<file path="config.mk">
export PLATFORM = asap7
export DESIGN_NAME = tc_pl_cap_seq_flat
export DESIGN_NICKNAME = d
export VERILOG_FILES = /design/src/rtl/tc_pl_cap_pkg.sv /design/src/rtl/tc_pl_cap_seq_if.sv /design/src/rtl/tc_pl_cap_wr_pipe.sv /design/src/rtl/tc_pl_cap_seq.sv /design/src/flat_wrapper.sv
export SDC_FILE = /design/constraint.sdc
export NUM_CORES = 1
export LEC_CHECK = 0
export BUFFER_PORTS_ARGS = -buffer_cell BUFx2_ASAP7_75t_R
export CELL_PAD_IN_SITES_DETAIL_PLACEMENT = 0
export CELL_PAD_IN_SITES_GLOBAL_PLACEMENT = 1
export CORE_MARGIN = 2.5
export CORE_UTILIZATION = 28
export CORNER = BC
export DETAILED_ROUTE_END_ITERATION = 12
export GPL_ROUTABILITY_DRIVEN = 0
export PLACE_DENSITY_LB_ADDON = 0.1
export REMOVE_ABC_BUFFERS = 1
export SYNTH_ARGS = -nofsm -noshare
export SYNTH_HDL_FRONTEND = slang
export SYNTH_HIERARCHICAL = 1
export SYNTH_MINIMUM_KEEP_SIZE = 0
export SYNTH_SLANG_ARGS = --single-unit
</file>
<file path="constraint.sdc">
# times in ps, capacitances in fF
create_clock -name clk125 -period 440 [get_ports clk125]
set_input_delay 22 -clock clk125 [delete_from_list [all_inputs] [get_ports clk125]]
set_output_delay 22 -clock clk125 [all_outputs]
set_load 0.5 [all_outputs]
</file>
<file path="src/rtl/tc_pl_cap_pkg.sv">
// Shared types and helpers for the PL capture sequencer.
package tc_pl_cap_pkg;

   localparam int unsigned AW_DEF = 10;
   localparam int unsigned DW_DEF = 16;

   typedef enum logic [2:0] {
      ST_IDLE,
      ST_PRE,
      ST_WAIT,
      ST_POST,
      ST_DONE
   } cap_state_e;

   // Ring depth for a given address width.
   function automatic int unsigned cap_depth(input int unsigned aw);
      return 32'd1 << aw;
   endfunction

   function automatic int unsigned clamp_len(input int unsigned len,
                                             input int unsigned lo,
                                             input int unsigned hi);
      int unsigned r;
      r = (len < lo) ? lo : len;
      if (r > hi) r = hi;
      return r;
   endfunction

endpackage

</file>
<file path="src/rtl/tc_pl_cap_seq_if.sv">
// Sample-in / RAM-write bundle of the capture sequencer.
interface tc_pl_cap_seq_if
   import tc_pl_cap_pkg::*;
#(
   parameter int unsigned AW = AW_DEF,
   parameter int unsigned DW = DW_DEF
);
   logic          smp_vld;
   logic          evt_trig;
   logic [DW-1:0] smp_data;
   logic          ram_we;
   logic [AW-1:0] ram_addr;
   logic [DW-1:0] ram_wdata;

   modport master (
      input  smp_vld, evt_trig, smp_data,
      output ram_we, ram_addr, ram_wdata
   );

   modport slave (
      output smp_vld, evt_trig, smp_data,
      input  ram_we, ram_addr, ram_wdata
   );
endinterface

</file>
<file path="src/rtl/tc_pl_cap_wr_pipe.sv">
// Registered RAM write stage with a wrapping ring address counter.
module tc_pl_cap_wr_pipe
   import tc_pl_cap_pkg::*;
#(
   parameter int unsigned AW = AW_DEF,
   parameter int unsigned DW = DW_DEF
) (
   input  logic          clk125,
   input  logic          rst,
   input  logic          addr_clr,
   input  logic          wr_en,
   input  logic [DW-1:0] wr_data,
   output logic [AW-1:0] cur_addr,
   output logic          ram_we,
   output logic [AW-1:0] ram_addr,
   output logic [DW-1:0] ram_wdata
);

   logic [AW-1:0] cnt_q, cnt_d;
   logic          we_q, we_d;
   logic [AW-1:0] addr_q, addr_d;
   logic [DW-1:0] data_q, data_d;

   always_comb begin
      cnt_d  = cnt_q;
      we_d   = 1'b0;
      addr_d = addr_q;
      data_d = data_q;
      if (addr_clr) begin
         cnt_d = '0;
      end else if (wr_en) begin
         we_d   = 1'b1;
         addr_d = cnt_q;
         data_d = wr_data;
         cnt_d  = cnt_q + AW'(1);
      end
   end

   always_ff @(posedge clk125) begin
      if (rst) begin
         cnt_q  <= '0;
         we_q   <= 1'b0;
         addr_q <= '0;
         data_q <= '0;
      end else begin
         cnt_q  <= cnt_d;
         we_q   <= we_d;
         addr_q <= addr_d;
         data_q <= data_d;
      end
   end

   assign cur_addr  = cnt_q;
   assign ram_we    = we_q;
   assign ram_addr  = addr_q;
   assign ram_wdata = data_q;

endmodule

</file>
<file path="src/rtl/tc_pl_cap_seq.sv">
// Capture sequencer: pre-trigger / wait / post-trigger writes into a circular sample RAM.
//  state | meaning
//  IDLE  | waiting for a cap_trig rising edge
//  PRE   | filling the pre-trigger window (pl writes)
//  WAIT  | ring writes continue until a qualified evt_trig
//  POST  | post-trigger writes until ql samples incl. the trigger
//  DONE  | one-cycle completion, raises cap_cmpt
module tc_pl_cap_seq
   import tc_pl_cap_pkg::*;
#(
   parameter int unsigned AW = AW_DEF,
   parameter int unsigned DW = DW_DEF
) (
   input  logic                clk125,
   input  logic                rst,
   input  logic                cap_trig,
   input  logic                cap_abort,
   input  logic [AW-1:0]       pre_len,
   input  logic [AW-1:0]       post_len,
   tc_pl_cap_seq_if.master     bus,
   output logic [AW-1:0]       trig_addr,
   output logic                cap_cing,
   output logic                cap_cmpt
);

   localparam int unsigned DEPTH = cap_depth(AW);
   localparam int unsigned CW    = AW + 1;

   cap_state_e    state_q, state_d;
   logic          cap_trig_dly_q, cap_trig_dly_d;
   logic [CW-1:0] pl_q, pl_d;
   logic [CW-1:0] ql_q, ql_d;
   logic [CW-1:0] pre_cnt_q, pre_cnt_d;
   logic [CW-1:0] post_cnt_q, post_cnt_d;
   logic [AW-1:0] trig_addr_q, trig_addr_d;
   logic          cap_cing_q, cap_cing_d;
   logic          cap_cmpt_q, cap_cmpt_d;

   logic          trig_rise;
   logic          addr_clr;
   logic          wr_en;
   logic [AW-1:0] cur_addr;
   logic [CW-1:0] pl_new, ql_new;

   always_comb begin
      pl_new = CW'(clamp_len(32'(pre_len), 32'd0, DEPTH - 32'd1));
      ql_new = CW'(clamp_len(32'(post_len), 32'd1, DEPTH - 32'(pl_new)));
   end

   always_comb begin
      state_d        = state_q;
      cap_trig_dly_d = cap_trig;
      pl_d           = pl_q;
      ql_d           = ql_q;
      pre_cnt_d      = pre_cnt_q;
      post_cnt_d     = post_cnt_q;
      trig_addr_d    = trig_addr_q;
      addr_clr       = 1'b0;
      wr_en          = 1'b0;
      trig_rise      = cap_trig & ~cap_trig_dly_q;

      // Abort wins over everything, including a start edge seen in IDLE.
      if (cap_abort) begin
         state_d = ST_IDLE;
      end else begin
         unique case (state_q)
            ST_IDLE: begin
               if (trig_rise) begin
                  addr_clr  = 1'b1;
                  pl_d      = pl_new;
                  ql_d      = ql_new;
                  pre_cnt_d = '0;
                  state_d   = (pl_new == '0) ? ST_WAIT : ST_PRE;
               end
            end
            ST_PRE: begin
               if (bus.smp_vld) begin
                  wr_en     = 1'b1;
                  pre_cnt_d = pre_cnt_q + CW'(1);
                  if (pre_cnt_q + CW'(1) == pl_q) state_d = ST_WAIT;
               end
            end
            ST_WAIT: begin
               if (bus.smp_vld) begin
                  wr_en = 1'b1;
                  if (bus.evt_trig) begin
                     trig_addr_d = cur_addr;
                     post_cnt_d  = CW'(1);
                     state_d     = (ql_q == CW'(1)) ? ST_DONE : ST_POST;
                  end
               end
            end
            ST_POST: begin
               if (bus.smp_vld) begin
                  wr_en      = 1'b1;
                  post_cnt_d = post_cnt_q + CW'(1);
                  if (post_cnt_q + CW'(1) == ql_q) state_d = ST_DONE;
               end
            end
            ST_DONE: begin
               state_d = ST_IDLE;
            end
            default: begin
               state_d = ST_IDLE;
            end
         endcase
      end

      cap_cing_d = (state_d == ST_PRE) || (state_d == ST_WAIT) || (state_d == ST_POST);
      cap_cmpt_d = (state_q == ST_DONE) && !cap_abort;
   end

   always_ff @(posedge clk125) begin
      if (rst) begin
         state_q        <= ST_IDLE;
         cap_trig_dly_q <= 1'b0;
         pl_q           <= '0;
         ql_q           <= '0;
         pre_cnt_q      <= '0;
         post_cnt_q     <= '0;
         trig_addr_q    <= '0;
         cap_cing_q     <= 1'b0;
         cap_cmpt_q     <= 1'b0;
      end else begin
         state_q        <= state_d;
         cap_trig_dly_q <= cap_trig_dly_d;
         pl_q           <= pl_d;
         ql_q           <= ql_d;
         pre_cnt_q      <= pre_cnt_d;
         post_cnt_q     <= post_cnt_d;
         trig_addr_q    <= trig_addr_d;
         cap_cing_q     <= cap_cing_d;
         cap_cmpt_q     <= cap_cmpt_d;
      end
   end

   tc_pl_cap_wr_pipe #(
      .AW (AW),
      .DW (DW)
   ) u_wr_pipe (
      .clk125    (clk125),
      .rst       (rst),
      .addr_clr  (addr_clr),
      .wr_en     (wr_en),
      .wr_data   (bus.smp_data),
      .cur_addr  (cur_addr),
      .ram_we    (bus.ram_we),
      .ram_addr  (bus.ram_addr),
      .ram_wdata (bus.ram_wdata)
   );

   assign trig_addr = trig_addr_q;
   assign cap_cing  = cap_cing_q;
   assign cap_cmpt  = cap_cmpt_q;

endmodule
</file>
<file path="src/flat_wrapper.sv">
// flat-port wrapper written by rule: the top's interface ports become plain ports
module tc_pl_cap_seq_flat import tc_pl_cap_pkg::*;
#(
   parameter int unsigned AW = AW_DEF,
   parameter int unsigned DW = DW_DEF
)
  (clk125, rst, cap_trig, cap_abort, pre_len, post_len, trig_addr, cap_cing, cap_cmpt, bus_smp_vld, bus_evt_trig, bus_smp_data, bus_ram_we, bus_ram_addr, bus_ram_wdata);
  tc_pl_cap_seq_if #(.AW(AW), .DW(DW)) bus_i ();
  input  logic clk125;
  input  logic rst;
  input  logic cap_trig;
  input  logic cap_abort;
  input  logic [AW-1:0] pre_len;
  input  logic [AW-1:0] post_len;
  output logic [AW-1:0] trig_addr;
  output logic cap_cing;
  output logic cap_cmpt;
  input wire logic [$bits(bus_i.smp_vld)-1:0] bus_smp_vld;
  input wire logic [$bits(bus_i.evt_trig)-1:0] bus_evt_trig;
  input wire logic [$bits(bus_i.smp_data)-1:0] bus_smp_data;
  output wire logic [$bits(bus_i.ram_we)-1:0] bus_ram_we;
  output wire logic [$bits(bus_i.ram_addr)-1:0] bus_ram_addr;
  output wire logic [$bits(bus_i.ram_wdata)-1:0] bus_ram_wdata;
  assign bus_i.smp_vld = bus_smp_vld;
  assign bus_i.evt_trig = bus_evt_trig;
  assign bus_i.smp_data = bus_smp_data;
  assign bus_ram_we = bus_i.ram_we;
  assign bus_ram_addr = bus_i.ram_addr;
  assign bus_ram_wdata = bus_i.ram_wdata;
  tc_pl_cap_seq #(.AW(AW), .DW(DW)) u_core (.clk125(clk125), .rst(rst), .cap_trig(cap_trig), .cap_abort(cap_abort), .pre_len(pre_len), .post_len(post_len), .bus(bus_i), .trig_addr(trig_addr), .cap_cing(cap_cing), .cap_cmpt(cap_cmpt));
endmodule
</file>
<file path="asap7_excerpts/config.mk">
# Some lines of asap7/config.mk
# The design's config.mk overrides what is set with ?=.
export DONT_USE_CELLS          = *x1p*_ASAP7* *xp*_ASAP7*
export DONT_USE_CELLS          += SDF* ICG*
export PLACE_DENSITY ?= 0.60
export MIN_ROUTING_LAYER       ?= M2
export MIN_CLK_ROUTING_LAYER   ?= M4
export MAX_ROUTING_LAYER       ?= M7
</file>
<file path="asap7_excerpts/tech.lef">
# Some lines of asap7/lef/asap7_tech_1x_201209.lef
LAYER M2
  TYPE ROUTING ;
  DIRECTION HORIZONTAL ;
  WIDTH 0.018 ;
  PITCH 0.045 0.036 ;
END M2
LAYER M3
  TYPE ROUTING ;
  DIRECTION VERTICAL ;
  PITCH 0.036 ;
  WIDTH 0.018 ;
END M3
LAYER M4
  TYPE ROUTING ;
  DIRECTION HORIZONTAL ;
  PITCH 0.048 ;
  WIDTH 0.024 ;
END M4
LAYER M5
  TYPE ROUTING ;
  DIRECTION VERTICAL ;
  PITCH 0.048 ;
  WIDTH 0.024 ;
END M5
LAYER M6
  TYPE ROUTING ;
  DIRECTION HORIZONTAL ;
  PITCH 0.064 ;
  WIDTH 0.032 ;
END M6
LAYER M7
  TYPE ROUTING ;
  DIRECTION VERTICAL ;
  PITCH 0.064 ;
  WIDTH 0.032 ;
  TYPE ROUTING ;
  DIRECTION VERTICAL ;
END M7
# Some lines of asap7/lef/asap7sc7p5t_28_R_1x_220121a.lef
SITE asap7sc7p5t
  CLASS CORE ;
  SIZE 0.054 BY 0.270 ;
END asap7sc7p5t
</file>
<file path="asap7_excerpts/setRC.tcl">
# Some lines of asap7/setRC.tcl
# Resistance in kohm and capacitance in fF, per um of wire. Final timing uses extracted values instead.
set_layer_rc -layer M2 -resistance 4.62311E-02 -capacitance 1.84542E-01
set_layer_rc -layer M3 -resistance 3.63251E-02 -capacitance 1.53955E-01
set_layer_rc -layer M4 -resistance 2.03083E-02 -capacitance 1.89434E-01
set_layer_rc -layer M5 -resistance 1.93005E-02 -capacitance 1.71593E-01
set_layer_rc -layer M6 -resistance 1.18619E-02 -capacitance 1.76146E-01
set_layer_rc -layer M7 -resistance 1.25311E-02 -capacitance 1.47030E-01
set_wire_rc -signal -resistance 3.23151E-02 -capacitance 1.73323E-01
set_wire_rc -clock -resistance 5.13971E-02 -capacitance 1.44549E-01
</file>
<file path="asap7_excerpts/cells.lib">
/* Parts of the Liberty data used for synthesis and timing (excerpt, values as in the source). It
   holds, for a selection of cell families, the type with the most total area after synthesis of run
   1. It also covers part of the worst setup path after layout of run 1. Some of that path's arcs
   have their delay table, in full. Units and nominal conditions, the same in each file, are given
   once. Everything else is left out. */
/* asap7/lib/NLDM/asap7sc7p5t_INVBUF_RVT_FF_nldm_220122.lib.gz */
library (asap7sc7p5t_INVBUF_RVT_FF_nldm_211120) {
  delay_model : table_lookup;
  capacitive_load_unit (1,ff);
  leakage_power_unit : "1pW";
  time_unit : "1ps";
  voltage_unit : "1V";
  nom_temperature : 0;
  nom_voltage : 0.77;
  operating_conditions (PVT_0P77V_0C) {
    process : 1;
    temperature : 0;
    voltage : 0.77;
  }
  lu_table_template (delay_template_7x7_x1) {
    variable_1 : input_net_transition;
    variable_2 : total_output_net_capacitance;
  }
  cell (INVx1_ASAP7_75t_R) {
    area : 0.04374;
    pin (Y) {
      direction : output;
      function : "!A";
      timing () {
        related_pin : "A";
        timing_sense : negative_unate;
        timing_type : combinational;
        cell_rise (delay_template_7x7_x1) {
          index_1 ("5, 10, 20, 40, 80, 160, 320");
          index_2 ("0.72, 1.44, 2.88, 5.76, 11.52, 23.04, 46.08");
          values ( \
            "5.14806, 7.10554, 10.9386, 18.4988, 33.611, 63.8098, 124.057", \
            "6.61307, 8.77241, 12.5882, 20.1878, 35.2695, 65.3812, 125.717", \
            "8.68634, 11.5546, 16.0743, 23.6779, 38.7117, 68.7532, 129.057", \
            "11.5826, 15.3862, 21.4407, 30.6086, 45.8807, 76.0423, 136.01", \
            "15.5679, 20.7902, 28.861, 41.2033, 59.6935, 89.9615, 149.886", \
            "21.3729, 28.3053, 39.0587, 55.8996, 80.5968, 117.616, 178.899", \
            "30.1036, 39.2435, 53.6985, 75.924, 109.691, 159.007, 233.942" \
          );
        }
      }
    }
    pin (A) {
      direction : input;
      capacitance : 0.683716;
    }
  }
}
/* asap7/lib/NLDM/asap7sc7p5t_OA_RVT_FF_nldm_211120.lib.gz */
library (asap7sc7p5t_OA_RVT_FF_nldm_211120) {
  cell (OA211x2_ASAP7_75t_R) {
    area : 0.11664;
    leakage_power () {
      value : 109.87;
    }
    pin (Y) {
      direction : output;
      function : "(A1 * B * C) + (A2 * B * C)";
    }
    pin (A1) {
      direction : input;
      capacitance : 0.541166;
    }
    pin (A2) {
      direction : input;
      capacitance : 0.570419;
    }
    pin (B) {
      direction : input;
      capacitance : 0.437017;
    }
    pin (C) {
      direction : input;
      capacitance : 0.447261;
    }
  }
}
/* asap7/lib/NLDM/asap7sc7p5t_SIMPLE_RVT_FF_nldm_211120.lib.gz */
library (asap7sc7p5t_SIMPLE_RVT_FF_nldm_250407) {
  lu_table_template (delay_template_7x7) {
    variable_1 : input_net_transition;
    variable_2 : total_output_net_capacitance;
  }
  cell (AND4x1_ASAP7_75t_R) {
    area : 0.10206;
    pin (Y) {
      direction : output;
      function : "(A * B * C * D)";
      timing () {
        related_pin : "C";
        timing_sense : positive_unate;
        timing_type : combinational;
        cell_rise (delay_template_7x7) {
          index_1 ("5, 10, 20, 40, 80, 160, 320");
          index_2 ("0.72, 1.44, 2.88, 5.76, 11.52, 23.04, 46.08");
          values ( \
            "21.228, 24.1138, 28.9572, 37.3467, 52.886, 83.1932, 143.601", \
            "21.9798, 24.868, 29.7015, 38.0986, 53.6316, 83.9564, 144.355", \
            "23.4164, 26.2972, 31.1271, 39.5331, 55.0666, 85.3881, 145.799", \
            "25.615, 28.5882, 33.5261, 42.048, 57.6613, 87.979, 148.364", \
            "29.1102, 32.1489, 37.1619, 45.7675, 61.5482, 92.0354, 152.426", \
            "34.3787, 37.5717, 42.7477, 51.4943, 67.2519, 97.8454, 158.496", \
            "41.9928, 45.6135, 51.1884, 60.309, 76.4172, 107.058, 167.746" \
          );
        }
      }
    }
    pin (A) {
      direction : input;
      capacitance : 0.65759;
    }
    pin (B) {
      direction : input;
      capacitance : 0.613859;
    }
    pin (C) {
      direction : input;
      capacitance : 0.612111;
    }
    pin (D) {
      direction : input;
      capacitance : 0.630056;
    }
  }
  cell (OR3x1_ASAP7_75t_R) {
    area : 0.08748;
    cell_leakage_power : 72.8067;
    leakage_power () {
      value : 72.8067;
    }
    pin (Y) {
      direction : output;
      function : "(A) + (B) + (C)";
    }
    pin (A) {
      direction : input;
      capacitance : 0.653695;
    }
    pin (B) {
      direction : input;
      capacitance : 0.613187;
    }
    pin (C) {
      direction : input;
      capacitance : 0.646268;
    }
  }
}
/* asap7/lib/NLDM/asap7sc7p5t_SEQ_RVT_FF_nldm_220123.lib */
library (asap7sc7p5t_SEQ_RVT_FF_nldm_220123) {
  cell (DFFHQNx1_ASAP7_75t_R) {
    area : 0.2916;
    leakage_power () {
      value : 150.698;
    }
    pin (QN) {
      direction : output;
      function : "IQN";
    }
    pin (CLK) {
      direction : input;
      capacitance : 0.52201;
    }
    pin (D) {
      direction : input;
      capacitance : 0.62135;
    }
    ff (IQN,IQNN) {
      clocked_on : "CLK";
      next_state : "!D";
    }
  }
}
</file>
-- Word-level counts from Yosys, hierarchy flattened
Index checks and enable logic that the tools add are counted.
- register bits after elaboration: 96
- input bits: 42
- output and inout bits: 39
- logic and storage cells: 80
- $add $sub $neg: 4
- order comparisons: 2
- equality and inequality tests: 15
- mux-type cells: 27
- bitwise logic cells: 4
- reduce and logical (&&, ||, !) cells: 15
- operators with widths (kind ; count):
    11-bit 2-to-1 mux ; 6
    11-bit case mux with 2 select lines ; 2
    10-bit by 32-bit greater-than comparator with 1-bit output ; 1
    3-bit 2-to-1 mux ; 9
    11-bit by 1-bit adder with 11-bit output, second input constant ; 2
    3-bit by 2-bit == test with 1-bit output, second input constant ; 4
    3-bit case mux with 4 select lines ; 1
    11-bit by 10-bit subtractor with 12-bit output, first input constant ; 1
    11-bit by 1-bit == test with 1-bit output, second input constant ; 1
    11-bit by 10-bit == test with 1-bit output ; 1
    11-bit == test ; 1
    11-bit zero test ; 1
    10-bit by 1-bit adder with 10-bit output, second input constant ; 1
    10-bit by 1-bit less-than comparator with 1-bit output, second input constant ; 1
    10-bit 2-to-1 mux ; 1
    2-bit inequality test, second input constant ; 4
    4-bit AND reduction ; 2
    1-bit 2-to-1 mux ; 7
    3-bit by 1-bit == test with 1-bit output, second input constant ; 2
    5-bit AND reduction ; 1
    2-bit nonzero test ; 2
    3-bit == test, second input constant ; 1
    3-bit zero test ; 1
    1-bit inverter ; 3
    10 further kinds ; 11

-- Depth between registers and ports, before layout
Gate-level depths: netlist of run 1.
- depth after elaboration: 9
- mapped depth: 10

-- Cells and area by module
The synthesis of run 1 kept the hierarchy.
- by module, submodules not included (module ; times used ; cells each ; area an instance (µm²) ; seq. area each (µm²)):
    tc_pl_cap_seq ; 1 ; 540 ; 64.968 ; 16.913
    tc_pl_cap_wr_pipe ; 1 ; 176 ; 22.526 ; 10.789

-- Worst setup path after synthesis of run 1
No wires, ideal clock.
- path kind: reg-to-reg
- start point: reg u_core.pre_cnt_q[0]
- end point: reg u_core.state_q[1]
- data arrival time: 249.9 ps
- path slack: 175.0 ps
- cell stages (with the launch flop): 10
- period minus slack after synthesis: 265.0 ps
- cell sequence: DFFHQNx1 -> BUFx2 -> OR5x1 -> BUFx2 -> OR5x1 -> XNOR2x2 -> AO211x2 -> AND5x1 -> AND2x2 -> OA21x2
- word-level cells in the longest chain between the ends: 6
- RTL lines (what ; RTL line ; RTL):
    start: declaration ; tc_pl_cap_seq.sv:33 ; logic [CW-1:0] pre_cnt_q, pre_cnt_d;
    start signal: assignment ; tc_pl_cap_seq.sv:129 ; pre_cnt_q <= pre_cnt_d;
    11-bit by 1-bit adder with 11-bit output ; tc_pl_cap_seq.sv:80 ; if (pre_cnt_q + CW'(1) == pl_q) state_d = ST_WAIT;
    11-bit by 10-bit == test with 1-bit output ; tc_pl_cap_seq.sv:80 ;
    3-bit 2-to-1 mux ; tc_pl_cap_seq.sv:80 ;
    3-bit 2-to-1 mux ; tc_pl_cap_seq.sv:77 ; if (bus.smp_vld) begin
    3-bit case mux with 4 select lines ; tc_pl_cap_seq.sv:66 ; unique case (state_q)
    3-bit 2-to-1 mux ; tc_pl_cap_seq.sv:63 ; if (cap_abort) begin
    end signal: assignment ; tc_pl_cap_seq.sv:125 ; state_q <= state_d;
    end: declaration ; tc_pl_cap_seq.sv:29 ; cap_state_e state_q, state_d;
Every way passes these cells.
A chain may end at the register's enable or synchronous reset.

-- Worst setup path in the final report of run 1
- start point: reg u_core.state_q[1]
- end point: reg u_core.u_wr_pipe.data_q[5] (netlist: u_core/u_wr_pipe/ram_wdata[5])
- word-level cells in the longest chain between the ends: 5
- elaborated cells on any way between the ends: 11
- classes of those cells: eq/ne (3); mux (4); bitwise (1); reduce/logical (3)
- RTL lines (what ; RTL line ; RTL):
    3-bit zero test ; tc_pl_cap_seq.sv:66 ;
    1-bit 2-to-1 mux ; tc_pl_cap_seq.sv:66 ;
    1-bit 2-to-1 mux ; tc_pl_cap_seq.sv:63 ;
    via u_core.addr_clr ; tc_pl_cap_seq.sv:40 ; logic addr_clr;
    1-bit inverter (no line) ; -- ;
    2-bit AND reduction (no line) ; -- ;
    end signal: assignment ; tc_pl_cap_wr_pipe.sv:49 ; data_q <= data_d;
    end: declaration ; tc_pl_cap_wr_pipe.sv:22 ; logic [DW-1:0] data_q, data_d;
The timed path passes the listed nets, and every way through them passes these cells.

-- Use of the excerpt's cells after synthesis of run 1
- cells by type (cell type ; count ; area of all instances (µm²)):
    DFFHQNx1 ; 95 ; 27.702
    OA211x2 ; 62 ; 7.232
    OR3x1 ; 59 ; 5.161
    INVx1 ; 95 ; 4.155
    AND4x1 ; 12 ; 1.225
    types not in the excerpt (39) ; 393 ; 42.020
    total ; 716 ; 87.495

-- Worst setup path after layout of run 1, arc by arc
Loads are pin plus wire capacitance. Wire resistance can move a delay away from a plain table lookup.
- path kind: reg-to-reg
- clock arrival at the launching flip-flop: 51.3 ps
- arc by arc (cell type ; timing arc ; edge in and out ; wire delay to the input (ps) ; slew at the input (ps) ; fanout ; load capacitance (fF) ; arc delay (ps)):
    DFFHQNx1 ; CLK -> QN ; rise -> rise ; 0.0 ; 25.8 ; 8 ; 6.35 ; 58.1
    AND4x1 ; C -> Y ; rise -> rise ; 0.7 ; 46.5 ; 2 ; 1.87 ; 30.6
    AND2x2 ; B -> Y ; rise -> rise ; 0.1 ; 18.1 ; 10 ; 8.88 ; 28.7
    NAND2x1 ; B -> Y ; rise -> fall ; 1.3 ; 31.9 ; 2 ; 1.52 ; 11.6
    INVx1 ; A -> Y ; fall -> rise ; 0.1 ; 17.0 ; 7 ; 6.51 ; 24.3
    BUFx3 ; A -> Y ; rise -> rise ; 0.7 ; 42.6 ; 25 ; 20.78 ; 36.3
    INVx1 ; A -> Y ; rise -> fall ; 3.6 ; 49.1 ; 5 ; 3.82 ; 22.8
    AND2x2 ; B -> Y ; fall -> fall ; 0.1 ; 30.5 ; 24 ; 17.50 ; 38.8
    OA211x2 ; A2 -> Y ; fall -> fall ; 6.5 ; 54.6 ; 1 ; 0.67 ; 33.8
- data arrival time: 349.5 ps
- required time: 490.8 ps
- path slack: 141.3 ps

==> results of run 1 <==
[routing by layer]
layer	up-vias	global-route usage	part of all wire
M4	32	0.0150	0.065
M6	0	0	0
M3	248	0.0939	0.46
M1	2612	-	-
M7	-	0	0
M2	3538	0.121	0.46
M5	0	0.0103	0.015
[cell type report]
class / instances / area share
multi-input cells: 474 / 0.531
flip-flops and latches: 95 / 0.285
repair buffers: 100 / 0.0759
inverters: 97 / 0.0443
well taps: 128 / 0.0385
clock inverters: 7 / 0.0158
clock buffers: 9 / 0.00947
[through the flow]
stage | cell area [um^2] | setup slack, ps | hold WS, ps | instances | power [uW]
2_1_floorplan | 83.5 | 41.7 | 16.7 | 666 | 434
3_3_place_gp | 93.5 | 142 | 42.0 | 879 | 467
3_5_place_dp | 93.5 | 139 | 42.0 | 879 | 467
4_1_cts | 97.0 | 143 | 1.43 | 909 | 679
5_1_grt | 97.0 | 129 | 0.405 | 910 | 693
6_report | 97.0 | 141 | 3.74 | 910 | 672
[power by group]
group / total (uW) / internal, uW / leakage (uW) / switching (uW)
Sequential: 340 / 334 / 0.0156 / 6.53
Combinational: 116 / 55.7 / 0.0443 / 60.1
Clock: 216 / 69.4 / 0.00153 / 147
[registers in the layout (all words and copies together) (netlist names), 3 cells and up]
signal / count
u_core/pl_q: 10
u_core/post_cnt_q: 11
u_core/pre_cnt_q: 11
u_core/ql_q: 10
u_core/state_q: 3
u_core/trig_addr: 10
u_core/u_wr_pipe/cur_addr: 10
u_core/u_wr_pipe/ram_addr: 10
u_core/u_wr_pipe/ram_wdata: 16
[kinds of logic (layout without fill, tap and decap cells)]
kind of cell	Yosys count	count (layout)
flops	95	95
simple gates	251	251
buf+inv	147	213
xor+xnor	36	36
compound gates	187	187
[worst min-delay path: stages]
cell	delay, ps
BUFx2	10
BUFx2	26
AOI21x1	10
[how the worst min path moves through the flow]
stage / endpoint / slack [ps]
final: u_core/pre_cnt_q[3] / 4
after global routing: u_core/u_wr_pipe/ram_wdata[1] / 0.4
after CTS: u_core/pl_q[5] / 1
after detailed placement: u_core/cap_trig_dly_q / 42
after global placement: u_core/cap_trig_dly_q / 42
after floorplan: u_core/post_cnt_q[10] / 17
[layout by cell type (no fill, tap or decap), types with 3 or more instances in the layout]
cell,count
BUFx2,95
INVx1,95
DFFHQNx1,95
OA211x2,62
OR3x1,59
NAND2x1,50
AO21x1,38
AND3x1,30
XNOR2x2,28
NOR2x1,27
AND2x2,23
AOI21x1,21
OA21x2,20
OR4x1,16
OAI21x1,13
AND4x1,12
OR2x2,10
BUFx4,9
XOR2x2,8
OR5x1,8
AOI211x1,6
AO211x2,6
AND5x1,5
BUFx3,5
NAND3x1,4
OA31x2,4
AO32x1,4
NOR3x1,3
==> qor.csv, run 1 <==
metric,value,unit
Die Y,22.7,um
Synth Area per Inst,0.122,um^2
r2r setup slk,141,ps
Gate Count Post-Synth,716,
CP Capture Point,u_core/u_wr_pipe/ram_wdata[5],
wire length of the first global-routing pass,3.27,mm
synthesis-to-layout area growth,10.9,%
H-tree depth,3,
clock latency on the worst-skew pair,51,ps
total negative slack,0,ps
Yosys reg bits,95,
"Distinct cells, synth",44,
initial detailed-routing violation count,127,
clock sink count,95,
hold crit path type,in -> reg,
ANT cells,0,
cts hold-fix bufs,14,
deepest clock path buffer count,2,
post-synthesis adder-cell area fraction,0,
DRT antenna net count,0,
"Clk pin slew, worst setup/hold paths",26,ps
register area,27.7,um^2
RSZ-0062 raised after global routing,false,
Synth top area share,0.317,
number of placement rows,64,
Slew @ Worst Pin,114,ps
cell leakage power,0.0614,uW
core area,304,um^2
RR Startpoint,u_core/state_q[1],
Worst setup startpoint,u_core/state_q[1],
CTS tree,done,
Rel. slew slack,0.643,
Compound-Gate Fraction of Synth Area,0.256,
M2 Wirelength,993,um
Worst EP required,491,ps
GRT overflow,0,
IO Count,81,
port bufs,80,
Setup CP Type,reg -> reg,
total track usage,0.0496,
Fin Clk Skew,4.34,ps
Buf/Inv on CP,3,
root buf cell,BUFx4,
Vias,6430,
max-slew violation count,0,
CP max stage delay,58,ps
async set-reset flop share out of synthesis,0,
final WL,2.15,mm
CP Launch Type,flop,
Cell Pwr Density,6930,nW/um^2
FILL cells,1442,
proportion of layout cells with a drive suffix above 1,0.372,
largest family of logic cells by synthesized area,simple AND/OR/NAND/NOR gates,
DR WL M4,139,um
die width,22.7,um
Post-CTS Resized,0,
Die Footprint,514,um^2
M3 wire len,986,um
prevailing post-synth register cell,DFFHQNx1,
Peak Freq,3350,MHz
CP top delay family,simple AND/OR/NAND/NOR gates,
CP Depth,8,
Critical Path Sink Type,flop,
Worst Hold Depth,3,
DRC viols,0,
Syn Std Cell Area,87.5,um^2
Area contributors post-synth,"DFFHQNx1 32%, OA211x2 8.3%, OR3x1 5.9%, XNOR2x2 5.1%, NAND2x1 5.0%",
router iterations before antenna repair,4,
maximum VDD drop,1.65,mV
worst-path fanout max,25,
register area share after synthesis,0.317,
vias per cell,7.07,
Final Net Count,819,
number of max-cap violations,0,
cell depth of the worst flop-to-flop path,8,
Period minus WS final,299,ps
vias in the first global route,5817,
setup bufs post-CTS,0,
Synth area leader,DFFHQNx1,
pin count of the biggest net entering global routing,36,
CP Cell Sequence,"AND4x1, AND2x2, NAND2x1, INVx1, BUFx3, INVx1, AND2x2, OA211x2",
status,"complete, no violations",
Multi-input gate area,51.5,um^2
CTS Buf Count,9,
initial core utilization,0.288,
final setup fails,0,
Commonest cells post-synth,"95 x DFFHQNx1, 95 x INVx1, 62 x OA211x2, 59 x OR3x1, 50 x NAND2x1",
"Slowest-stage cell, CP",DFFHQNx1,
synth warn,34,
post-synthesis simple-gate area fraction,0.267,
worst flop-to-flop path endpoint,u_core/u_wr_pipe/ram_wdata[5],
WP data arrival,350,ps
post-synthesis xor/xnor area fraction,0.0660,
Worst Hold Launch,rst,
Wirelength per Cell,2.37,um
Final Hold Vio Count,0,
Tcrit/Tclk final,0.679,
Detail Placement HPWL,1.66,mm
Final Util,0.319,
Power figures use the tool's default switching activity.
==> run 2: changes to the inputs <==
--- a/config.mk
+++ b/config.mk
@@ -5,6 +5,7 @@
 export SDC_FILE = /design/constraint.sdc
 export NUM_CORES = 1
 export LEC_CHECK = 0
+export ABC_AREA = 1
 export BUFFER_PORTS_ARGS = -buffer_cell BUFx2_ASAP7_75t_R
 export CELL_PAD_IN_SITES_DETAIL_PLACEMENT = 0
 export CELL_PAD_IN_SITES_GLOBAL_PLACEMENT = 1
==> constraint.sdc (replaced) <==
# times in ps, capacitances in fF
create_clock -name clk125 -period 250 [get_ports clk125]
set_input_delay 12.5 -clock clk125 [delete_from_list [all_inputs] [get_ports clk125]]
set_output_delay 12.5 -clock clk125 [all_outputs]
set_load 0.5 [all_outputs]
==> qor.csv, run 2 <==
metric,value,unit,change
max-slew violation count,0,,unchanged
placed instance area,103,um^2,+10%
die width,22.9,um,+0.88%
async set-reset flop share out of synthesis,0,,unchanged
Detail Placement HPWL,1.66,mm,-0.30%
Worst EP required,290,ps,-201 ps
DRT antenna net count,0,,unchanged
final setup fails,4,,+4
GRT overflow,0,,unchanged
port bufs,80,,unchanged
clock latency on the worst-skew pair,50,ps,about the same
DRC viols,0,,unchanged
switching share of total power,0.290,,-0.0275
CP Launch Type,flop,,
IO Count,81,,unchanged
"Power, Total",1320,uW,+97%
Commonest cells post-synth,"118 x INVx1, 95 x DFFHQNx1, 79 x OA21x2, 57 x AOI21x1, 53 x NOR2x1",,
maximum VDD drop,5.23,mV,+220%
Wirelength per Cell,1.96,um,-17%
power share of the clock group,0.361,,+0.039
Die Y,22.9,um,+0.88%
vias in the first global route,6172,,+6.1%
prevailing post-synth register cell,DFFHQNx1,,
"Clk pin slew, worst setup/hold paths",25,ps,about the same
Final Net Count,959,,+17%
Gate Count Post-Synth,722,,+0.84%
Synth area leader,DFFHQNx1,,
Switching Power,383,uW,+79%
register area share after synthesis,0.310,,-0.00702
pin count of the biggest net entering global routing,27,,-25%
total negative slack,-44.5,ps,-44.5 ps
H-tree depth,3,,unchanged
"worst slack, placed",-16.7,ps,-156 ps
violated checks,negative setup slack,,
status,"complete, but fails checks",,
ANT cells,0,,unchanged
Synth top area share,0.310,,-0.00702
total track usage,0.0477,,-0.00192
Critical Path Sink Type,flop,,
proportion of layout cells with a drive suffix above 1,0.458,,+0.0856
Syn Std Cell Area,89.5,um^2,+2.3%
fin worst setup slack,-17.2,ps,-158 ps
combinational share of power,0.190,,+0.018
synth warn,34,,unchanged
deepest clock path buffer count,2,,unchanged
Yosys reg bits,95,,unchanged
CTS Buf Count,9,,unchanged
initial core utilization,0.286,,-0.00152
sequential power share,0.450,,-0.056
vias per cell,6.07,,-14%
Tcrit/Tclk final,1.07,,+0.390
clock sink count,95,,unchanged
wire length of the first global-routing pass,3.27,mm,+0.12%
final WL,2.06,mm,-4.2%
"commonest non-fill, non-tap cell in the layout",BUFx2,,
Slew @ Worst Pin,150,ps,+36.2 ps
CTS tree,done,,
Synth Area per Inst,0.124,um^2,+1.4%
synthesis-to-layout area growth,23.9,%,
Vias,6385,,-0.70%
root buf cell,BUFx4,,
RSZ-0062 raised after global routing,true,,
number of placement rows,65,,+1.6%
hold crit path type,in -> reg,,
worst-path fanout max,3,,-88%
cell leakage power,0.0732,uW,+19%
number of max-cap violations,0,,unchanged
Period minus WS final,267,ps,-31.5 ps
core area,313,um^2,+2.8%
Die Footprint,523,um^2,+1.8%
"Distinct cells, synth",39,,-11%
Fin Clk Skew,4.05,ps,-0.297 ps
internal power,938,uW,+100%
Peak Freq,3740,MHz,+12%
Final Cell Area,111,um^2,+14%
initial detailed-routing violation count,100,,-21%
Final Hold Vio Count,0,,unchanged
Setup CP Type,reg -> reg,,
max reg flops,16,,unchanged
WHS,3.08,ps,-0.662 ps
"count leader, synth",INVx1,,
Rel. slew slack,0.530,,-0.113
router iterations before antenna repair,4,,unchanged
WP data arrival,307,ps,-42 ps
most frequent cells in the layout,"142 x BUFx2, 118 x INVx1, 95 x DFFHQNx1",,
Cell Pwr Density,11900,nW/um^2,+72%
Area contributors post-synth,"DFFHQNx1 31%, OA21x2 9.0%, AOI21x1 7.4%, INVx1 5.8%, XOR2x2 5.4%",,
[run 2: cell types whose count changed in the layout (fill, tap and decap cells not counted), moves of 26 or more]
| cell | before | now |
|---|---|---|
| OA211x2 | 62 | 3 |
| NOR2x1 | 27 | 53 |
| BUFx3 | 5 | 66 |
| OAI21x1 | 13 | 40 |
| AOI21x1 | 21 | 57 |
| OR3x1 | 59 | 1 |
| OA21x2 | 20 | 79 |
| BUFx2 | 95 | 142 |
[run 2: layer usage]
layer,wire length [um],GRT usage,vias to the layer above
M3,947,0.0923,200
M6,0,0,0
M4,118,0.0145,29
M7,0,0,-
M2,954,0.114,3439
M5,42,0.0100,0
M1,-,-,2717
[run 2: logic make-up after synthesis]
family	Yosys count	share of synthesized area
adder cells (fa/ha/maj)	1	0.00147
XOR/XNOR	38	0.0681
AO/OA/AOI/OAI	232	0.285
flip-flops	95	0.310
AND/OR/NAND/NOR	196	0.238
buffers and inverters	160	0.0970
[run 2: path summary, 6_finish.rpt]
kind / from / depth (start not counted) / slack [ps] / endpoint
setup / recovery: u_core/post_cnt_q[0] / 16 / -17 / u_core/cap_cing
hold / removal: pre_len[9] / 4 / 3 / u_core/pl_q[9]
setup reg to reg: u_core/post_cnt_q[0] / 16 / -17 / u_core/cap_cing
hold reg to reg: u_core/pl_q[3] / 1 / 40 / u_core/pl_q[3]
[run 2: what timing repair did]
action	in CTS	in global routing
setup endpoints to repair	3	21
pin swaps	2	3
hold buffers	62	0
resized for setup	0	1
setup buffers	2	2
endpoints found under the hold margin	29	0
[run 2: power groups by stage]
stage / logic, uW / clock network (uW) / registers (uW)
after floorplan: 157 / 0 / 616
after global placement: 231 / 0 / 618
after detailed placement: 232 / 0 / 618
after CTS: 253 / 485 / 594
after global routing: 264 / 500 / 595
final: 250 / 476 / 594
[run 2: critical path: stages (launching register included)]
cell and delay, ps:
DFFHQNx1 44, NOR2x1 13, AND2x2 18, NAND2x1 11
NOR2x1 12, NAND2x1 14, NOR2x1 12, NAND2x1 16
NOR2x1 13, NAND2x1 16, BUFx3 17, AOI21x1 8
OAI21x1 15, OAI21x1 12, NAND2x1 11, NOR2x1 12
AOI21x1 10
[run 2: stage by stage]
step                      cells   util
after global routing       1052  0.354
after CTS                  1050  0.354
after floorplan             691      -
after global placement      970  0.329
after detailed placement    970  0.329
final                      1052  0.354
[run 2: area by class of cell]
class	instances	area [um^2]
tap	130	3.79
timing repair buffer	215	17.1
multi-input combinational	467	53.1
clock buffer	12	2.03
sequential	95	27.7
inverter	129	5.96
clock inverter	4	1.14
fill	1544	202
==> run 3: changes to the inputs <==
--- a/config.mk
+++ b/config.mk
@@ -5,8 +5,7 @@
 export SDC_FILE = /design/constraint.sdc
 export NUM_CORES = 1
 export LEC_CHECK = 0
-export ABC_AREA = 1
-export BUFFER_PORTS_ARGS = -buffer_cell BUFx2_ASAP7_75t_R
+export BUFFER_PORTS_ARGS = -buffer_cell BUFx3_ASAP7_75t_R
 export CELL_PAD_IN_SITES_DETAIL_PLACEMENT = 0
 export CELL_PAD_IN_SITES_GLOBAL_PLACEMENT = 1
 export CORE_MARGIN = 2.5
==> constraint.sdc (replaced) <==
# times in ps, capacitances in fF
create_clock -name clk125 -period 250 [get_ports clk125]
set_input_delay 25 -clock clk125 [delete_from_list [all_inputs] [get_ports clk125]]
set_output_delay 25 -clock clk125 [all_outputs]
set_load 0.5 [all_outputs]
==> qor.csv, run 3 (synthesis results as in run 1) <==
metric,value,unit,change
worst-path fanout max,7,,+4
cell leakage power,0.0708,uW,-3.3%
Rel. slew slack,0.650,,+0.120
IO Count,81,,unchanged
CP Cell Sequence,"OR5x1, OR5x2, XNOR2x2, AND3x1, OA21x2, AO32x1, AND3x1",,
max reg flops,16,,unchanged
wire length of the first global-routing pass,3.33,mm,+1.6%
r2r setup slk,5,ps,+22 ps
WP data arrival,287,ps,-20 ps
WHS,2.31,ps,-0.768 ps
"Power, Total",1270,uW,-4.2%
Buf/Inv on CP,0,,-1
vias in the first global route,6144,,-0.45%
CP top delay family,simple AND/OR/NAND/NOR gates,,
Switching Power,352,uW,-8.2%
final setup fails,0,,-4
"commonest non-fill, non-tap cell in the layout",BUFx3,,
Period minus WS final,245,ps,-22.1 ps
total track usage,0.0502,,+0.00252
Vias,6614,,+3.6%
maximum VDD drop,5.05,mV,-3.6%
Worst EP required,292,ps,+2 ps
CP max stage delay,51,ps,+7 ps
Die Y,22.7,um,-0.87%
Crit path top cell by count,AND3x1,,
clock sink count,95,,unchanged
initial detailed-routing violation count,134,,+34%
Setup CP Type,reg -> reg,,
hold crit path type,in -> reg,,
Die Footprint,514,um^2,-1.7%
FILL cells,1465,,-5.1%
final WL,2.17,mm,+5.3%
switching share of total power,0.278,,-0.0121
Post-Layout Cell Count,957,,-9.0%
internal power,914,uW,-2.6%
CTS Buf Count,9,,unchanged
CTS tree,done,,
Wirelength per Cell,2.27,um,+16%
router iterations before antenna repair,4,,unchanged
clock latency on the worst-skew pair,52,ps,+2 ps
root buf cell,BUFx4,,
combinational share of power,0.176,,-0.014
pin count of the biggest net entering global routing,36,,+33%
DP Cell Count,923,,-4.8%
sequential power share,0.472,,+0.022
CP Launch Type,flop,,
Critical Path Sink Type,flop,,
"Slowest-stage cell, CP",OR5x2,,
Peak Freq,4080,MHz,+9.0%
status,"complete, no violations",,
port bufs,80,,unchanged
vias per cell,6.91,,+14%
Fin Clk Skew,4.83,ps,+0.781 ps
number of placement rows,64,,-1.5%
Final Util,0.338,,-0.0163
die width,22.7,um,-0.87%
deepest clock path buffer count,2,,unchanged
Final Net Count,866,,-9.7%
initial core utilization,0.288,,+0.00152
Cell Pwr Density,12300,nW/um^2,+3.3%
Tcrit/Tclk final,0.981,,-0.0884
DRT antenna net count,0,,unchanged
core area,304,um^2,-2.7%
most frequent cells in the layout,"131 x BUFx3, 95 x INVx1, 95 x DFFHQNx1",,
"Clk pin slew, worst setup/hold paths",26,ps,about the same
synthesis-to-layout area growth,17.6,%,
Slew @ Worst Pin,112,ps,-38.4 ps
power share of the clock group,0.352,,-0.009
number of max-cap violations,0,,unchanged
GRT overflow,0,,unchanged
DRC viols,0,,unchanged
ANT cells,0,,unchanged
Final Hold Vio Count,0,,unchanged
H-tree depth,3,,unchanged
Detail Placement HPWL,1.70,mm,+2.8%
proportion of layout cells with a drive suffix above 1,0.409,,-0.0488
max-slew violation count,0,,unchanged
## run 3: metrics by stage
step                      area (um^2)  setup slack [ps]  setup TNS, ps
final                             103              4.87              0
after global routing              103           -0.0178        -0.0178
after CTS                         102             0.897              0
after detailed placement         98.7             -3.57          -9.51
after global placement           98.7             -2.86          -6.59
after floorplan                  83.5              -148          -5775
## run 3: tightest hold or removal path, delay by kind of cell
kind,cells,cell delay [ps]
AO/OA/AOI/OAI,1,9
buffers and inverters,2,32
## run 3: power groups by stage
stage	registers, uW	logic [uW]	clock network, uW
floorplan	620	144	0
global placement	621	219	0
detailed placement	621	219	0
CTS	598	224	454
global route	599	234	472
finish	598	222	446
## run 3: final timing paths
check | startpoint | end | depth (start not counted)
max | u_core/post_cnt_q[2] | u_core/state_q[2] | 7
min | rst | u_core/pre_cnt_q[9] | 3
max reg2reg | u_core/post_cnt_q[2] | u_core/state_q[2] | 7
min reg2reg | u_core/state_q[0] | u_core/cap_cmpt | 1
## run 3: routing by layer
metal / share of wire / wire length, um / track usage / up-vias
M7: 0 / 0 / 0 / -
M6: 0 / 0 / 0 / 0
M5: 0.015 / 32 / 0.00845 / 0
M4: 0.064 / 139 / 0.0158 / 31
M3: 0.47 / 1010 / 0.0977 / 244
M2: 0.46 / 989 / 0.120 / 3633
M1: - / - / - / 2706
## run 3: layout make-up
cell class	instances	area [um^2]	share of cell area
Clock buffer	12	1.87	0.0181
Timing Repair Buffer	147	12.8	0.125
Multi-Input combinational cell	474	51.6	0.501
Inverter	97	4.30	0.0418
Sequential cell	95	27.7	0.269
Clock inverter	4	0.860	0.00836
Tap cell	128	3.73	0.0363
## run 3: timing repair
action	in CTS	in global routing
pin swaps	0	13
hold buffers	13	0
setup endpoints to repair	1	24
endpoints found under the hold margin	21	0
gates resized for setup	1	1
setup buffers	0	5
